File: src/rtl/voice_allocator_if.sv
// Event handshake between the MIDI decoder (master) and the voice allocator (slave).
interface voice_allocator_if;
   logic       ev_valid;
   logic       ev_ready;
   logic       ev_on;
   logic [6:0] ev_note;

   modport master (output ev_valid, output ev_on, output ev_note, input ev_ready);
   modport slave  (input ev_valid, input ev_on, input ev_note, output ev_ready);
endinterface

File: src/rtl/voice_allocator.sv
// Polyphonic voice scheduler: assigns note events to NVOICE oscillators, stealing the oldest voice.
// Optional sustain pedal support is built when VOICE_ALLOC_SUSTAIN_EN is defined.
//
// state  | meaning
// IDLE   | waiting for an event (ev_ready high), range check on accept
// SCAN   | walk voices 0..NVOICE-1 recording match / free / oldest
// COMMIT | apply the note-on / note-off decision to one voice
module voice_allocator #(
   parameter int NVOICE = 4,
   parameter int AW     = 8
) (
   input  logic                clk,
   input  logic                reset,
`ifdef VOICE_ALLOC_SUSTAIN_EN
   input  logic                sustain,
`endif
   voice_allocator_if.slave    ev,
   output logic [NVOICE-1:0]   voice_en,
   output logic [7*NVOICE-1:0] voice_freq,
   output logic                steal,
   output logic                drop
);

   localparam int IW = (NVOICE > 1) ? $clog2(NVOICE) : 1;
   localparam logic [IW-1:0] LAST = IW'(NVOICE - 1);
   localparam logic [AW-1:0] AGE_MAX = {AW{1'b1}};
   localparam logic [6:0] NOTE_LO = 7'd21;
   localparam logic [6:0] NOTE_HI = 7'd108;

   typedef enum logic [1:0] {IDLE, SCAN, COMMIT} state_t;

   state_t            state_q, state_d;
   logic [IW-1:0]     idx_q, idx_d;
   logic              on_q, on_d;
   logic [6:0]        note_q, note_d;
   logic [NVOICE-1:0] en_q, en_d;
   logic [6:0]        freq_q [NVOICE];
   logic [6:0]        freq_d [NVOICE];
   logic [6:0]        vnote_q [NVOICE];
   logic [6:0]        vnote_d [NVOICE];
   logic [AW-1:0]     age_q [NVOICE];
   logic [AW-1:0]     age_d [NVOICE];
   logic              m_found_q, m_found_d, f_found_q, f_found_d, o_found_q, o_found_d;
   logic [IW-1:0]     m_idx_q, m_idx_d, f_idx_q, f_idx_d, o_idx_q, o_idx_d;
   logic [AW-1:0]     o_age_q, o_age_d;
   logic              steal_q, steal_d, drop_q, drop_d, rdrop_q, rdrop_d;
   logic [IW-1:0]     tgt;
   logic              rel_now;

`ifdef VOICE_ALLOC_SUSTAIN_EN
   logic [NVOICE-1:0] pend_q, pend_d;
   logic              sus_prev_q, sus_prev_d;
   // Pedal release is only acted on in IDLE; a fall during a scan is picked up on return.
   assign rel_now = (state_q == IDLE) && sus_prev_q && !sustain;
`else
   assign rel_now = 1'b0;
`endif

   assign ev.ev_ready = reset && (state_q == IDLE) && !rel_now;

   always_comb begin
      state_d   = state_q;
      idx_d     = idx_q;
      on_d      = on_q;
      note_d    = note_q;
      en_d      = en_q;
      freq_d    = freq_q;
      vnote_d   = vnote_q;
      age_d     = age_q;
      m_found_d = m_found_q;
      f_found_d = f_found_q;
      o_found_d = o_found_q;
      m_idx_d   = m_idx_q;
      f_idx_d   = f_idx_q;
      o_idx_d   = o_idx_q;
      o_age_d   = o_age_q;
      steal_d   = 1'b0;
      drop_d    = rdrop_q;
      rdrop_d   = 1'b0;
      tgt       = m_idx_q;
`ifdef VOICE_ALLOC_SUSTAIN_EN
      pend_d     = pend_q;
      sus_prev_d = sus_prev_q;
`endif
      case (state_q)
         IDLE: begin
`ifdef VOICE_ALLOC_SUSTAIN_EN
            sus_prev_d = sustain;
            if (rel_now) begin
               en_d   = en_q & ~pend_q;
               pend_d = '0;
            end
`endif
            if (ev.ev_valid && ev.ev_ready) begin
               if (ev.ev_note < NOTE_LO || ev.ev_note > NOTE_HI) begin
                  rdrop_d = 1'b1;
               end else begin
                  state_d   = SCAN;
                  idx_d     = '0;
                  on_d      = ev.ev_on;
                  note_d    = ev.ev_note;
                  m_found_d = 1'b0;
                  f_found_d = 1'b0;
                  o_found_d = 1'b0;
               end
            end
         end
         SCAN: begin
            if (en_q[idx_q]) begin
               if (vnote_q[idx_q] == note_q) begin
                  m_found_d = 1'b1;
                  m_idx_d   = idx_q;
               end
               // Strict compare keeps the lowest index on equal ages.
               if (!o_found_q || age_q[idx_q] > o_age_q) begin
                  o_found_d = 1'b1;
                  o_idx_d   = idx_q;
                  o_age_d   = age_q[idx_q];
               end
            end else if (!f_found_q) begin
               f_found_d = 1'b1;
               f_idx_d   = idx_q;
            end
            if (idx_q == LAST) state_d = COMMIT;
            else               idx_d   = idx_q + 1'b1;
         end
         COMMIT: begin
            state_d = IDLE;
            if (on_q) begin
               tgt = m_found_q ? m_idx_q : (f_found_q ? f_idx_q : o_idx_q);
               for (int j = 0; j < NVOICE; j++) begin
                  if (en_q[j] && IW'(j) != tgt && age_q[j] != AGE_MAX)
                     age_d[j] = age_q[j] + 1'b1;
               end
               age_d[tgt] = '0;
`ifdef VOICE_ALLOC_SUSTAIN_EN
               pend_d[tgt] = 1'b0;
`endif
               if (!m_found_q) begin
                  en_d[tgt]    = 1'b1;
                  freq_d[tgt]  = note_q - NOTE_LO;
                  vnote_d[tgt] = note_q;
                  steal_d      = !f_found_q;
               end
            end else if (m_found_q) begin
`ifdef VOICE_ALLOC_SUSTAIN_EN
               if (sustain) begin
                  pend_d[m_idx_q] = 1'b1;
               end else begin
                  en_d[m_idx_q]  = 1'b0;
                  age_d[m_idx_q] = '0;
               end
`else
               en_d[m_idx_q]  = 1'b0;
               age_d[m_idx_q] = '0;
`endif
            end else begin
               drop_d = 1'b1;
            end
         end
         default: state_d = IDLE;
      endcase
   end

   always_ff @(posedge clk or negedge reset) begin
      if (!reset) begin
         state_q   <= IDLE;
         idx_q     <= '0;
         on_q      <= 1'b0;
         note_q    <= '0;
         en_q      <= '0;
         m_found_q <= 1'b0;
         f_found_q <= 1'b0;
         o_found_q <= 1'b0;
         m_idx_q   <= '0;
         f_idx_q   <= '0;
         o_idx_q   <= '0;
         o_age_q   <= '0;
         steal_q   <= 1'b0;
         drop_q    <= 1'b0;
         rdrop_q   <= 1'b0;
         for (int i = 0; i < NVOICE; i++) begin
            freq_q[i]  <= '0;
            vnote_q[i] <= '0;
            age_q[i]   <= '0;
         end
`ifdef VOICE_ALLOC_SUSTAIN_EN
         pend_q     <= '0;
         sus_prev_q <= 1'b0;
`endif
      end else begin
         state_q   <= state_d;
         idx_q     <= idx_d;
         on_q      <= on_d;
         note_q    <= note_d;
         en_q      <= en_d;
         m_found_q <= m_found_d;
         f_found_q <= f_found_d;
         o_found_q <= o_found_d;
         m_idx_q   <= m_idx_d;
         f_idx_q   <= f_idx_d;
         o_idx_q   <= o_idx_d;
         o_age_q   <= o_age_d;
         steal_q   <= steal_d;
         drop_q    <= drop_d;
         rdrop_q   <= rdrop_d;
         for (int i = 0; i < NVOICE; i++) begin
            freq_q[i]  <= freq_d[i];
            vnote_q[i] <= vnote_d[i];
            age_q[i]   <= age_d[i];
         end
`ifdef VOICE_ALLOC_SUSTAIN_EN
         pend_q     <= pend_d;
         sus_prev_q <= sus_prev_d;
`endif
      end
   end

   always_comb begin
      voice_freq = '0;
      for (int i = 0; i < NVOICE; i++) voice_freq[7*i +: 7] = freq_q[i];
   end

   assign voice_en = en_q;
   assign steal    = steal_q;
   assign drop     = drop_q;

endmodule
File: src/flat_wrapper.sv
// flat-port wrapper written by rule: the top's interface ports become plain ports
module voice_allocator_flat 
#(
   parameter int NVOICE = 4,
   parameter int AW     = 8
)
  (clk, reset, voice_en, voice_freq, steal, drop, ev_ev_valid, ev_ev_on, ev_ev_note, ev_ev_ready);
  voice_allocator_if ev_i ();
  input  logic clk;
  input  logic reset;
  output logic [NVOICE-1:0] voice_en;
  output logic [7*NVOICE-1:0] voice_freq;
  output logic steal;
  output logic drop;
  input wire logic [$bits(ev_i.ev_valid)-1:0] ev_ev_valid;
  input wire logic [$bits(ev_i.ev_on)-1:0] ev_ev_on;
  input wire logic [$bits(ev_i.ev_note)-1:0] ev_ev_note;
  output wire logic [$bits(ev_i.ev_ready)-1:0] ev_ev_ready;
  assign ev_i.ev_valid = ev_ev_valid;
  assign ev_i.ev_on = ev_ev_on;
  assign ev_i.ev_note = ev_ev_note;
  assign ev_ev_ready = ev_i.ev_ready;
  voice_allocator #(.NVOICE(NVOICE), .AW(AW)) u_core (.clk(clk), .reset(reset), .ev(ev_i), .voice_en(voice_en), .voice_freq(voice_freq), .steal(steal), .drop(drop));
endmodule
File: config.mk
export PLATFORM = asap7
export DESIGN_NAME = voice_allocator_flat
export DESIGN_NICKNAME = d
export VERILOG_FILES = /design/src/rtl/voice_allocator_if.sv /design/src/rtl/voice_allocator.sv /design/src/flat_wrapper.sv
export SDC_FILE = /design/constraint.sdc
export NUM_CORES = 1
export LEC_CHECK = 0
export BUFFER_PORTS_ARGS = -buffer_cell BUFx2_ASAP7_75t_R
export CORE_MARGIN = 2
export CORE_UTILIZATION = 55
export CORNER = WC
export CTS_BUF_LIST = BUFx8_ASAP7_75t_R
export DETAILED_ROUTE_END_ITERATION = 7
export HOLD_SLACK_MARGIN = 6.0
export PLACE_DENSITY = 0.75
export RECOVER_POWER = 25
export SYNTH_ARGS = -nofsm -noshare
export SYNTH_HDL_FRONTEND = slang
export SYNTH_SLANG_ARGS = --single-unit
File: constraint.sdc
# times in ps, capacitances in fF
create_clock -name clk -period 770 [get_ports clk]
set_clock_uncertainty 20 [all_clocks]
set_input_delay 192.5 -clock clk [delete_from_list [all_inputs] [get_ports clk]]
set_output_delay 192.5 -clock clk [all_outputs]
set_load 5 [all_outputs]
==> results of run 1 <==
==> logic make-up (layout without fill, tap and decap cells) <==
group,after synthesis,in the layout,synth area share (%)
compound gates,245,245,24.91
simple gates,231,231,19.94
buf+inv,126,168,6.735
flops,124,124,45.14
xor+xnor,21,21,3.234
other cells,1,124,0.04201
==> worst min-delay path by stage <==
stage	start	slack, ps	depth (start not counted)	to
after floorplan	u_core.rdrop_q	52	1	u_core.drop
after global placement	u_core.rdrop_q	55	1	u_core.drop
after detailed placement	u_core.rdrop_q	61	1	u_core.drop
after CTS	u_core.rdrop_q	57	1	u_core.drop
after global routing	u_core.rdrop_q	58	1	u_core.drop
final	u_core.rdrop_q	55	1	u_core.drop
==> per-stage QoR <==
step                      hold slack, ps  area, µm²
after global routing               58.16      117.5
after global placement             54.95      113.1
after CTS                          57.26      117.6
after floorplan                    52.11      109.5
final                              54.82      117.5
after detailed placement           60.92      113.1
==> layout by cell type, fill, tap and decap left out, types with 2 or more instances in the layout <==
cell type	synthesis	layout
OR2x2_ASAP7_75t_R	27	27
INVx2_ASAP7_75t_R	0	3
AOI21x1_ASAP7_75t_R	41	41
OAI21x1_ASAP7_75t_R	32	32
TIEHIx1_ASAP7_75t_R	1	124
XNOR2x2_ASAP7_75t_R	12	12
INVx4_ASAP7_75t_R	0	3
AO21x1_ASAP7_75t_R	74	74
INVx5_ASAP7_75t_R	0	3
OR5x1_ASAP7_75t_R	5	5
NOR2x1_ASAP7_75t_R	26	26
INVx3_ASAP7_75t_R	0	2
BUFx2_ASAP7_75t_R	43	54
OR3x1_ASAP7_75t_R	25	25
AND2x2_ASAP7_75t_R	37	37
BUFx3_ASAP7_75t_R	1	2
OA211x2_ASAP7_75t_R	24	24
OA21x2_ASAP7_75t_R	62	62
INVx1_ASAP7_75t_R	80	81
AND4x1_ASAP7_75t_R	4	4
NAND2x1_ASAP7_75t_R	67	67
AND3x1_ASAP7_75t_R	24	24
XOR2x2_ASAP7_75t_R	9	9
DFFASRHQNx1_ASAP7_75t_R	124	124
AO32x1_ASAP7_75t_R	4	4
OAI22x1_ASAP7_75t_R	3	3
BUFx8_ASAP7_75t_R	0	18
OR4x1_ASAP7_75t_R	13	13
==> cell usage after synthesis, drive strengths merged <==
library cell,number
OR3,25
OAI22,3
AO221,1
TIEHI,1
XNOR2,12
AOI211,1
OR4,13
OA31,1
AND4,4
NOR2,26
OA21,62
AO32,4
NAND2,68
INV,80
AND3,24
AOI21,41
XOR2,9
AO211,1
BUF,46
NOR3,1
OR2,27
AND5,1
AO21,74
AND2,37
OA211,24
OAI21,32
AOI22,1
DFFASRHQN,124
OR5,5
==> where the power goes <==
part | switching [mW] | internal (mW)
sequential | 0.0471 | 0.190
combinational | 0.199 | 0.172
clock | 0.0625 | 0.0684
==> layout make-up <==
class / count / area [µm²]
repair buffers: 56 / 4.112
multi-input cells: 497 / 50.07
clock buffers: 18 / 3.149
inverters: 80 / 3.499
fillers: 973 / 66.89
clock inverters: 14 / 1.371
tie cells: 124 / 5.424
well taps: 100 / 2.916
flip-flops and latches: 124 / 47.01
==> registers in the layout (all words and copies together), names as in the netlist, 2 cells and up <==
signal	cells
u_core.age_q	32
u_core.f_idx_q	2
u_core.idx_q	2
u_core.m_idx_q	2
u_core.note_q	7
u_core.o_age_q	8
u_core.o_idx_q	2
u_core.state_q	2
u_core.vnote_q	28
u_core.voice_en	4
u_core.voice_freq	28
==> routing by layer <==
metal / wire length (µm) / track usage [%] / up-vias / share of wire [%]
M1: - / - / 2696 / -
M2: 708 / 16.92 / 4112 / 34
M4: 206 / 2.460 / 54 / 10
M5: 44 / 1.763 / 0 / 2.1
M7: 0 / 0 / - / 0
M6: 0 / 0 / 0 / 0
M3: 1107 / 17.19 / 449 / 54
==> impl_results.md, run 1 <==
- Slew of the pin with the lowest slew margin: 557.2 ps
- DP Cell Count: 981
- Max FO, Critical Path: 16
- Launch point of the worst reg-to-reg path: u_core.m_found_q
- Worst slack after detailed placement: 104.5 ps
- R2R Path End: u_core.age_q[23]
- Drt pass-1 iters: 4
- Result of the run: finished, violations left
- Count of unique library cells instantiated by Yosys: 32
- Ordered list of cells on the worst path: INVx1 > AO211x2 > OA211x2 > OR4x1 > OR3x1 > OR3x1 > OR3x1 > NAND2x2
- Synthesized area per cell: 0.1392 µm²
- Total number of vias: 7311
- Remaining antenna violation count: 0
- Synth top area share: 45.14%
- Launch point of the worst path: u_core.m_found_q
- Cell count after synthesis: 748
- Chip width: 17.76 µm
- Final worst-path cycle share: 87.68%
- Largest net degree at the start of global routing: 84
- Worst-case reg-to-reg path depth: 8
- Total standard cell area after synthesis: 104.1 µm²
- Area Growth Syn to Fin: 12.88%
- Hold crit path type: reg2reg
- Post-layout total power: 740.9 µW
- Initial drt markers: 180
- Post_cts resized: 0
- Share of synthesized area occupied by flip-flops and latches: 45.14%
- Worst VDD drop: 2049 µV
- Layout net count: 911
- # IOs: 46
- Routability congestion estimate from global placement: 0.6081
- Critical Path Slowest Stage Cell: DFFASRHQNx1_ASAP7_75t_R
- Buffers plus inverters on the worst setup path: 1
- Total routing resource utilization after global routing: 7.916%
- Worst setup slack for register-to-register paths: 95 ps
- Max capacitance violation total: 0
- Cell seen most often among critical-path stages: OR3x1_ASAP7_75t_R
- Post-CTS Repair Setup Buffers: 0
- CTS sink cnt: 124
- Final core utilization: 63.73%
- H-tree level count: 4
- Port Buf Inserts: 45
- Via-to-Cell Ratio: 7.217
- Number of setup violations in the final report: 0
- FP Rows: 50
- Buffer depth of the longest clock path: 2
- Destination of the critical timing path: u_core.age_q[23]
- Ratio of total power to cell area: 6303 nW/µm²
- Setup WS post-layout: 94.88 ps
- Upper clock frequency limit: 1481 MHz
- Initial core utilization: 56.46%
- Die Area: 315.4 µm²
- Root Buffer Master: BUFx8_ASAP7_75t_R
- Post-route DRC: 0
- Clock tree from TritonCTS: built
- RSZ-0062 raised after global routing: false
- Number of global-route vias before repair: 6697
- Critical path endpoint category: flop
- Number of storage elements in the synthesis netlist: 124
- Quantity of hold-fixing buffers added after cts: 0
- Post-Layout Cell Count: 1013
- Leakage power summed over all cells: 1197 nW
- Total gr overflow: 0
- Post-synthesis cell type with the largest combined area: DFFASRHQNx1_ASAP7_75t_R
- Yosys synthesis warning count: 1
- Hold violation count in the final report: 0
- Wire length of the first global-routing pass: 3299 µm
- Floorplan die height: 17.76 µm
- Cell family contributing the most delay on the critical path: simple AND/OR/NAND/NOR gates
- Routed Wire Length: 2066 µm
- Crit path launch type: flop
- Top area cells in the synthesized netlist: DFFASRHQNx1_ASAP7_75t_R 45%, AO21x1_ASAP7_75t_R 6.2%, OA21x2_ASAP7_75t_R 6.1%, NAND2x1_ASAP7_75t_R 5.6%, AOI21x1_ASAP7_75t_R 4.6%
- Violated checks: max-slew violations
- Max-slew headroom: -74.11%
- CTS clock-pin slew for the worst setup and hold paths: 23 ps
- Total Neg Setup Slack: 0 ps
- Routed length per placed instance: 2.039 µm
- Data arrival time at the worst-slack endpoint: 714 ps
- Logic depth of the worst path, buffers included: 8
- Category of the critical setup timing path: reg2reg
- Total clock buffers created by CTS: 17
- Worst skew pair latency: 91 ps
- Antenna diode count: 0
- Max stage delay on crit path: 130 ps
- Half-perimeter wire length after placement: 1535 µm
- Share of layout cells above drive strength 1: 28.59%
- Endpoint required time on the critical path: 809 ps
- Core ar.: 184.4 µm²
- Min Tclk post-route: 675.1 ps
- Number of pins exceeding their max-slew limit in the final report: 84
Note: power is estimated with default switching activity, not from simulation.
==> run 2, diff against run 1 <==
- BUFFER_PORTS_ARGS: -buffer_cell BUFx2_ASAP7_75t_R -> -buffer_cell BUFx4_ASAP7_75t_R
- CORE_UTILIZATION: 55 -> 29
- PLACE_DENSITY: 0.75 -> unset
- SKIP_CTS_REPAIR_TIMING: unset -> 1
==> run 2 against run 1 <==
Against the previous run:
- the flow now finishes without violations
- clock power rose by 8%
- sequential power hardly changed
- register-to-register slack hardly changed
- largest power group unchanged
==> impl_results.md, run 2 (synthesis results as in run 1) <==
- Port Buf Inserts: 45 (unchanged)
- Number of setup violations in the final report: 0 (unchanged)
- DP Cell Count: 1024 (+4.4%)
- Area of all sequential standard cells: 47.01 µm² (unchanged)
- Crit path launch type: flop
- Hold violation count in the final report: 0 (unchanged)
- Post-layout total power: 768.0 µW (+3.6%)
- Root Buffer Master: BUFx8_ASAP7_75t_R
- Max capacitance violation total: 0 (unchanged)
- Total routing resource utilization after global routing: 5.221% (-2.7 points)
- Category of the critical setup timing path: reg2reg
- Area Growth Syn to Fin: 16.59%
- Antenna diode count: 0 (unchanged)
- RSZ-0062 raised after global routing: false
- Half-perimeter wire length after placement: 1645 µm (+7.2%)
- H-tree level count: 4 (unchanged)
- Total Neg Setup Slack: 0 ps (unchanged)
- Initial core utilization: 29.66% (-27 points)
- Endpoint required time on the critical path: 810 ps (+2 ps)
- Ratio of total power to cell area: 6325 nW/µm² (+0.35%)
- Die Area: 526.7 µm² (+67%)
- Routed Wire Length: 2267 µm (+9.7%)
- Result of the run: completed
- Max FO, Critical Path: 35 (+19)
- Post-route DRC: 0 (unchanged)
- Data arrival time at the worst-slack endpoint: 717 ps (+3 ps)
- Layout net count: 916 (+0.55%)
- Critical Path Slowest Stage Cell: DFFASRHQNx1_ASAP7_75t_R
- CTS sink cnt: 124 (unchanged)
- # IOs: 46 (unchanged)
- Max stage delay on crit path: 89 ps (-40 ps)
- Critical path endpoint category: flop
- Hold crit path type: reg2reg
- Floorplan die height: 22.95 µm (+29%)
- Slew of the pin with the lowest slew margin: 294.0 ps (-263.2 ps)
- Share of layout cells above drive strength 1: 29.08% (+0.50 points)
- Final worst-path cycle share: 87.86% (+0.18 points)
- Max-slew headroom: 8.140% (+82 points)
- Largest net degree at the start of global routing: 49 (-42%)
- Core ar.: 351.1 µm² (+90%)
- Min Tclk post-route: 676.5 ps (+1.396 ps)
- Chip width: 22.95 µm (+29%)
- Routed length per placed instance: 2.147 µm (+5.3%)
- Total number of vias: 7314 (+0.041%)
- Total gr overflow: 0 (unchanged)
- CTS clock-pin slew for the worst setup and hold paths: 26 ps (+4 ps)
- Number of pins exceeding their max-slew limit in the final report: 0 (-100%)
- Worst skew pair latency: 92 ps (about the same)
- Most frequent cells in the layout: 124 x DFFASRHQNx1_ASAP7_75t_R, 124 x TIEHIx1_ASAP7_75t_R, 80 x INVx1_ASAP7_75t_R
- Area of the multi-input gates: 50.07 µm² (unchanged)
- Cell family contributing the most delay on the critical path: compound AO/OA/AOI/OAI gates
- Fill count: 1691 (+74%)
- Top register by number of flip-flops: u_core.age_q
- Routability congestion estimate from global placement: 0.5572 (-8.4%)
- Remaining antenna violation count: 0 (unchanged)
- Wire length of the first global-routing pass: 3534 µm (+7.1%)
- Upper clock frequency limit: 1478 MHz (-0.21%)
- Via-to-Cell Ratio: 6.926 (-4.0%)
- Worst VDD drop: 1983 µV (-3.2%)
- Drt pass-1 iters: 4 (unchanged)
- FP Rows: 69 (+38%)
- Total clock buffers created by CTS: 17 (unchanged)
- Post-Layout Cell Count: 1056 (+4.2%)
- Number of global-route vias before repair: 6539 (-2.4%)
- Buffer depth of the longest clock path: 2 (unchanged)
- Buffers plus inverters on the worst setup path: 2 (+1)
- Leakage power summed over all cells: 1267 nW (+5.9%)
- Flip-flop count of the largest register after layout: 32 (unchanged)
- Ordered list of cells on the worst path: BUFx3 > INVx1 > AOI21x1 > AO21x1 > XNOR2x2 > AO32x1 > AO221x1 > NAND2x1 > OA21x2
- Clock tree from TritonCTS: built
- Initial drt markers: 194 (+7.8%)
==> run 2: through the flow <==
stage / cell area, µm² / utilization [%] / hold slack [ps] / setup WS (ps)
global placement: 115.8 / 32.99 / 54.13 / 116.6
detailed placement: 115.8 / 32.99 / 54.37 / 106.6
floorplan: 109.5 / - / 52.11 / 147.8
global route: 121.4 / 34.58 / 55.34 / 73.23
finish: 121.4 / 34.58 / 52.88 / 93.48
CTS: 121.5 / 34.60 / 53.98 / 102.5
==> run 2: area by class of cell <==
class / instances / area share (%)
timing repair buffer: 61 / 4.744
clock buffer: 17 / 2.450
sequential: 124 / 38.72
tie: 124 / 4.467
clock inverter: 15 / 2.186
multi-input combinational: 497 / 41.24
tap: 138 / 3.315
inverter: 80 / 2.882
==> run 2: final timing paths <==
path / startpoint / endpoint / slack [ps] / depth (start not counted)
worst max-delay path: u_core.idx_q[1] / u_core.o_age_q[5] / 93 / 9
worst min-delay path: u_core.rdrop_q / u_core.drop / 53 / 1
min in group asynchronous: reset / u_core.voice_freq[16] / 130 / 1
worst max register to register: u_core.idx_q[1] / u_core.o_age_q[5] / 93 / 9
worst min register to register: u_core.rdrop_q / u_core.drop / 53 / 1
max in group asynchronous: reset / u_core.age_q[4] / 344 / 2
==> run 2: metal layers <==
layer / up-vias / wire length [µm] / global-route usage (%)
M4: 48 / 181 / 1.522
M2: 4194 / 891 / 11.99
M5: 0 / 37 / 1.103
M1: 2706 / - / -
M6: 0 / 0 / 0
M7: - / 0 / 0
M3: 366 / 1157 / 10.69
==> run 2: power breakdown <==
group | total (mW) | switching [mW] | internal, mW
Clock | 0.142 | 0.0726 | 0.0689
Sequential | 0.235 | 0.0450 | 0.190
Combinational | 0.391 | 0.206 | 0.185
==> run 3, diff against run 2 <==
- ABC_AREA: unset -> 1
- CORE_MARGIN: 2 -> unset
==> run 3 against run 2 <==
Against the previous run:
- the run now ends with max-slew violations unresolved
- first-iteration DRC count fell by 23%
- total power rose by 6.5%
- fmax fell by 1.4%
- register-to-register slack got worse by 9.7 ps
- routed wire length rose by 3.6%
- sequential share of layout area fell by 3.7 points
- sequential cell count did not move
- final cell count rose by 15%
- critical path depth rose by 3
- cell area rose by 11%
- sequential power fell by 7%
- critical path type unchanged
==> impl_results.md, run 3 <==
- Routability congestion estimate from global placement: 0.5580 (+0.14%)
- Layout net count: 1067 (+16%)
- H-tree level count: 4 (unchanged)
- Data arrival time at the worst-slack endpoint: 726 ps (+9 ps)
- Worst skew pair latency: 96 ps (+4 ps)
- Hold violation count in the final report: 0 (unchanged)
- Number of storage elements in the synthesis netlist: 124 (unchanged)
- Cell with the most instances after synthesis: NOR2x1_ASAP7_75t_R
- Routed length per placed instance: 1.930 µm (-10%)
- Core ar.: 401.4 µm² (+14%)
- # IOs: 46 (unchanged)
- Post-layout total power: 817.9 µW (+6.5%)
- Count of unique library cells instantiated by Yosys: 35 (+9.4%)
- Fill count: 1878 (+11%)
- Max capacitance violation total: 0 (unchanged)
- DP Cell Count: 1185 (+16%)
- Hold crit path type: reg2reg
- CTS clock-pin slew for the worst setup and hold paths: 26 ps (about the same)
- Endpoint required time on the critical path: 810 ps (about the same)
- Initial core utilization: 29.32% (-0.34 points)
- Antenna diode count: 0 (unchanged)
- Post-Layout Cell Count: 1217 (+15%)
- Flip-flop cell with the highest count after synthesis: DFFASRHQNx1_ASAP7_75t_R
- Max-slew headroom: -55.28% (-63 points)
- Clock tree from TritonCTS: built
- RSZ-0062 raised after global routing: false
- Max stage delay on crit path: 119 ps (+30 ps)
- Worst VDD drop: 2308 µV (+16%)
- Ratio of total power to cell area: 6091 nW/µm² (-3.7%)
- Max FO, Critical Path: 41 (+17%)
- Synthesized area per cell: 0.1315 µm² (-5.6%)
- Root Buffer Master: BUFx8_ASAP7_75t_R
- Initial drt markers: 150 (-23%)
- Die Area: 490.3 µm² (-6.9%)
- Total routing resource utilization after global routing: 6.013% (+0.79 points)
- Cell count after synthesis: 895 (+20%)
- Largest net degree at the start of global routing: 69 (+41%)
- Top area cells in the synthesized netlist: DFFASRHQNx1_ASAP7_75t_R 40%, NOR2x1_ASAP7_75t_R 10%, AO21x1_ASAP7_75t_R 8.0%, OAI21x1_ASAP7_75t_R 6.9%, NAND2x1_ASAP7_75t_R 5.4%
- Post-synthesis cell type with the largest combined area: DFFASRHQNx1_ASAP7_75t_R
- Half-perimeter wire length after placement: 1708 µm (+3.8%)
- Share of layout cells above drive strength 1: 17.49% (-12 points)
- Floorplan die height: 22.14 µm (-3.5%)
- Total standard cell area after synthesis: 117.7 µm² (+13%)
- Critical path endpoint category: flop
- Upper clock frequency limit: 1457 MHz (-1.4%)
- Number of pins exceeding their max-slew limit in the final report: 69 (+69)
- Flip-flop count of the largest register after layout: 32 (unchanged)
- Category of the critical setup timing path: reg2reg
- Result of the run: finished, violations left
- Leakage power summed over all cells: 1366 nW (+7.8%)
- Total gr overflow: 0 (unchanged)
- Yosys synthesis warning count: 1 (unchanged)
- Routed Wire Length: 2349 µm (+3.6%)
- Total Neg Setup Slack: 0 ps (unchanged)
- Buffer depth of the longest clock path: 2 (unchanged)
- Remaining antenna violation count: 0 (unchanged)
- Top register by number of flip-flops: u_core.age_q
- Synth top area share: 39.95% (-5.2 points)
- Asr flop ratio synth: 100.0% (unchanged)
- Number of global-route vias before repair: 7305 (+12%)
- Final worst-path cycle share: 89.12% (+1.3 points)
- FP Rows: 74 (+7.2%)
- Number of setup violations in the final report: 0 (unchanged)
- Commonest cells in the netlist: 136 x NOR2x1_ASAP7_75t_R, 133 x INVx1_ASAP7_75t_R, 124 x DFFASRHQNx1_ASAP7_75t_R
- Area Growth Syn to Fin: 14.14%
- Chip width: 22.14 µm (-3.5%)
- Slew of the pin with the lowest slew margin: 496.9 ps (+202.9 ps)
- Hold slack: 50.38 ps (-2.502 ps)
- Total clock buffers created by CTS: 17 (unchanged)
- Ordered list of cells on the worst path: BUFx5 > NAND2x1 > INVx1 > NOR2x1 > OAI21x1 > NAND2x1 > NAND2x2 > NOR2x1 > NAND3x1 > AOI21x1 > OAI21x1 > NAND2x2
- Port Buf Inserts: 45 (unchanged)
- Critical Path Slowest Stage Cell: DFFASRHQNx1_ASAP7_75t_R
- Violated checks: max-slew violations
- Worst setup slack for register-to-register paths: 84 ps (-10 ps)
- Drt pass-1 iters: 3 (-1)
- Most common cell after layout, fill and taps aside: NOR2x1_ASAP7_75t_R
- Wire length of the first global-routing pass: 3762 µm (+6.5%)
- Share of synthesized area occupied by flip-flops and latches: 39.95% (-5.2 points)
- Via-to-Cell Ratio: 6.496 (-6.2%)
- CTS sink cnt: 124 (unchanged)
- Standard cell area after detailed placement: 128.6 µm² (+11%)
- Final non-filler cell area: 134.3 µm² (+11%)
- Crit path launch type: flop
- Post-route DRC: 0 (unchanged)
- Total number of vias: 7906 (+8.1%)
- Min Tclk post-route: 686.2 ps (+9.715 ps)
- Most frequent cells in the layout: 136 x NOR2x1_ASAP7_75t_R, 133 x INVx1_ASAP7_75t_R, 124 x DFFASRHQNx1_ASAP7_75t_R, 124 x TIEHIx1_ASAP7_75t_R, 107 x AO21x1_ASAP7_75t_R
run 3: cell types whose count changed in the layout (fill, tap and decap cells not counted), moves of 17 or more:
cell                 previous run  this run
AO21x1_ASAP7_75t_R             74       107
INVx1_ASAP7_75t_R              80       133
OAI21x1_ASAP7_75t_R            32        70
OA21x2_ASAP7_75t_R             62        20
OR2x2_ASAP7_75t_R              27         8
NAND3x1_ASAP7_75t_R             0        17
OA211x2_ASAP7_75t_R            24         1
NOR2x1_ASAP7_75t_R             26       136
run 3: cell type report:
| cell class | instances | area, µm² | area share, % |
|---|---|---|---|
| tap | 148 | 4.316 | 3.214 |
| multi-input combinational | 592 | 59.98 | 44.66 |
| clock inverter | 15 | 2.785 | 2.074 |
| clock buffer | 17 | 2.974 | 2.215 |
| tie | 124 | 5.424 | 4.039 |
| sequential | 124 | 47.01 | 35.00 |
| timing repair buffer | 58 | 5.570 | 4.147 |
| inverter | 139 | 6.240 | 4.647 |
run 3: power by group:
part           internal [mW]  switching, mW  total [mW]  leakage (nW)
logic                  0.176          0.282       0.459          1040
registers              0.179         0.0381       0.218           244
clock network         0.0684         0.0726       0.141          82.7
run 3: path summary, 6_finish.rpt:
check | from | end | cells past startpoint
min reg2reg | u_core.rdrop_q | u_core.drop | 1
max | u_core.idx_q[0] | u_core.o_age_q[3] | 12
max in group asynchronous | reset | u_core.o_age_q[6] | 2
max reg2reg | u_core.idx_q[0] | u_core.o_age_q[3] | 12
min in group asynchronous | reset | u_core.note_q[6] | 1
min | u_core.rdrop_q | u_core.drop | 1
run 3: per-layer routing:
metal,track usage (%),vias to the layer above,wire [µm]
M1,-,3063,-
M2,14.43,4467,989
M3,11.98,329,1163
M4,1.849,47,157
M5,1.073,0,38
M6,0,0,0
M7,0,-,0
run 3: worst max-delay path, delay by kind of cell (launching register included):
family / cells / cell delay [ps]
buffers and inverters: 2 / 118
AO/OA/AOI/OAI: 3 / 155
flip-flops: 1 / 119
AND/OR/NAND/NOR: 7 / 224
run 3: per-stage QoR:
stage | worst slack (ps) | util (%)
after floorplan | 182.5 | -
after global routing | 56.34 | 33.46
after detailed placement | 96.12 | 32.05
after CTS | 91.62 | 33.48
final | 83.77 | 33.46
after global placement | 105.0 | 32.05
run 3: cells by family (layout without fill, tap and decap cells):
kind of cell | after synthesis | in the layout | synth area share [%]
AND/OR/NAND/NOR | 319 | 319 | 25.91
flip-flops | 124 | 124 | 39.95
buffers and inverters | 178 | 229 | 9.033
AO/OA/AOI/OAI | 260 | 260 | 23.30
XOR/XNOR | 13 | 13 | 1.772
other | 1 | 124 | 0.03717
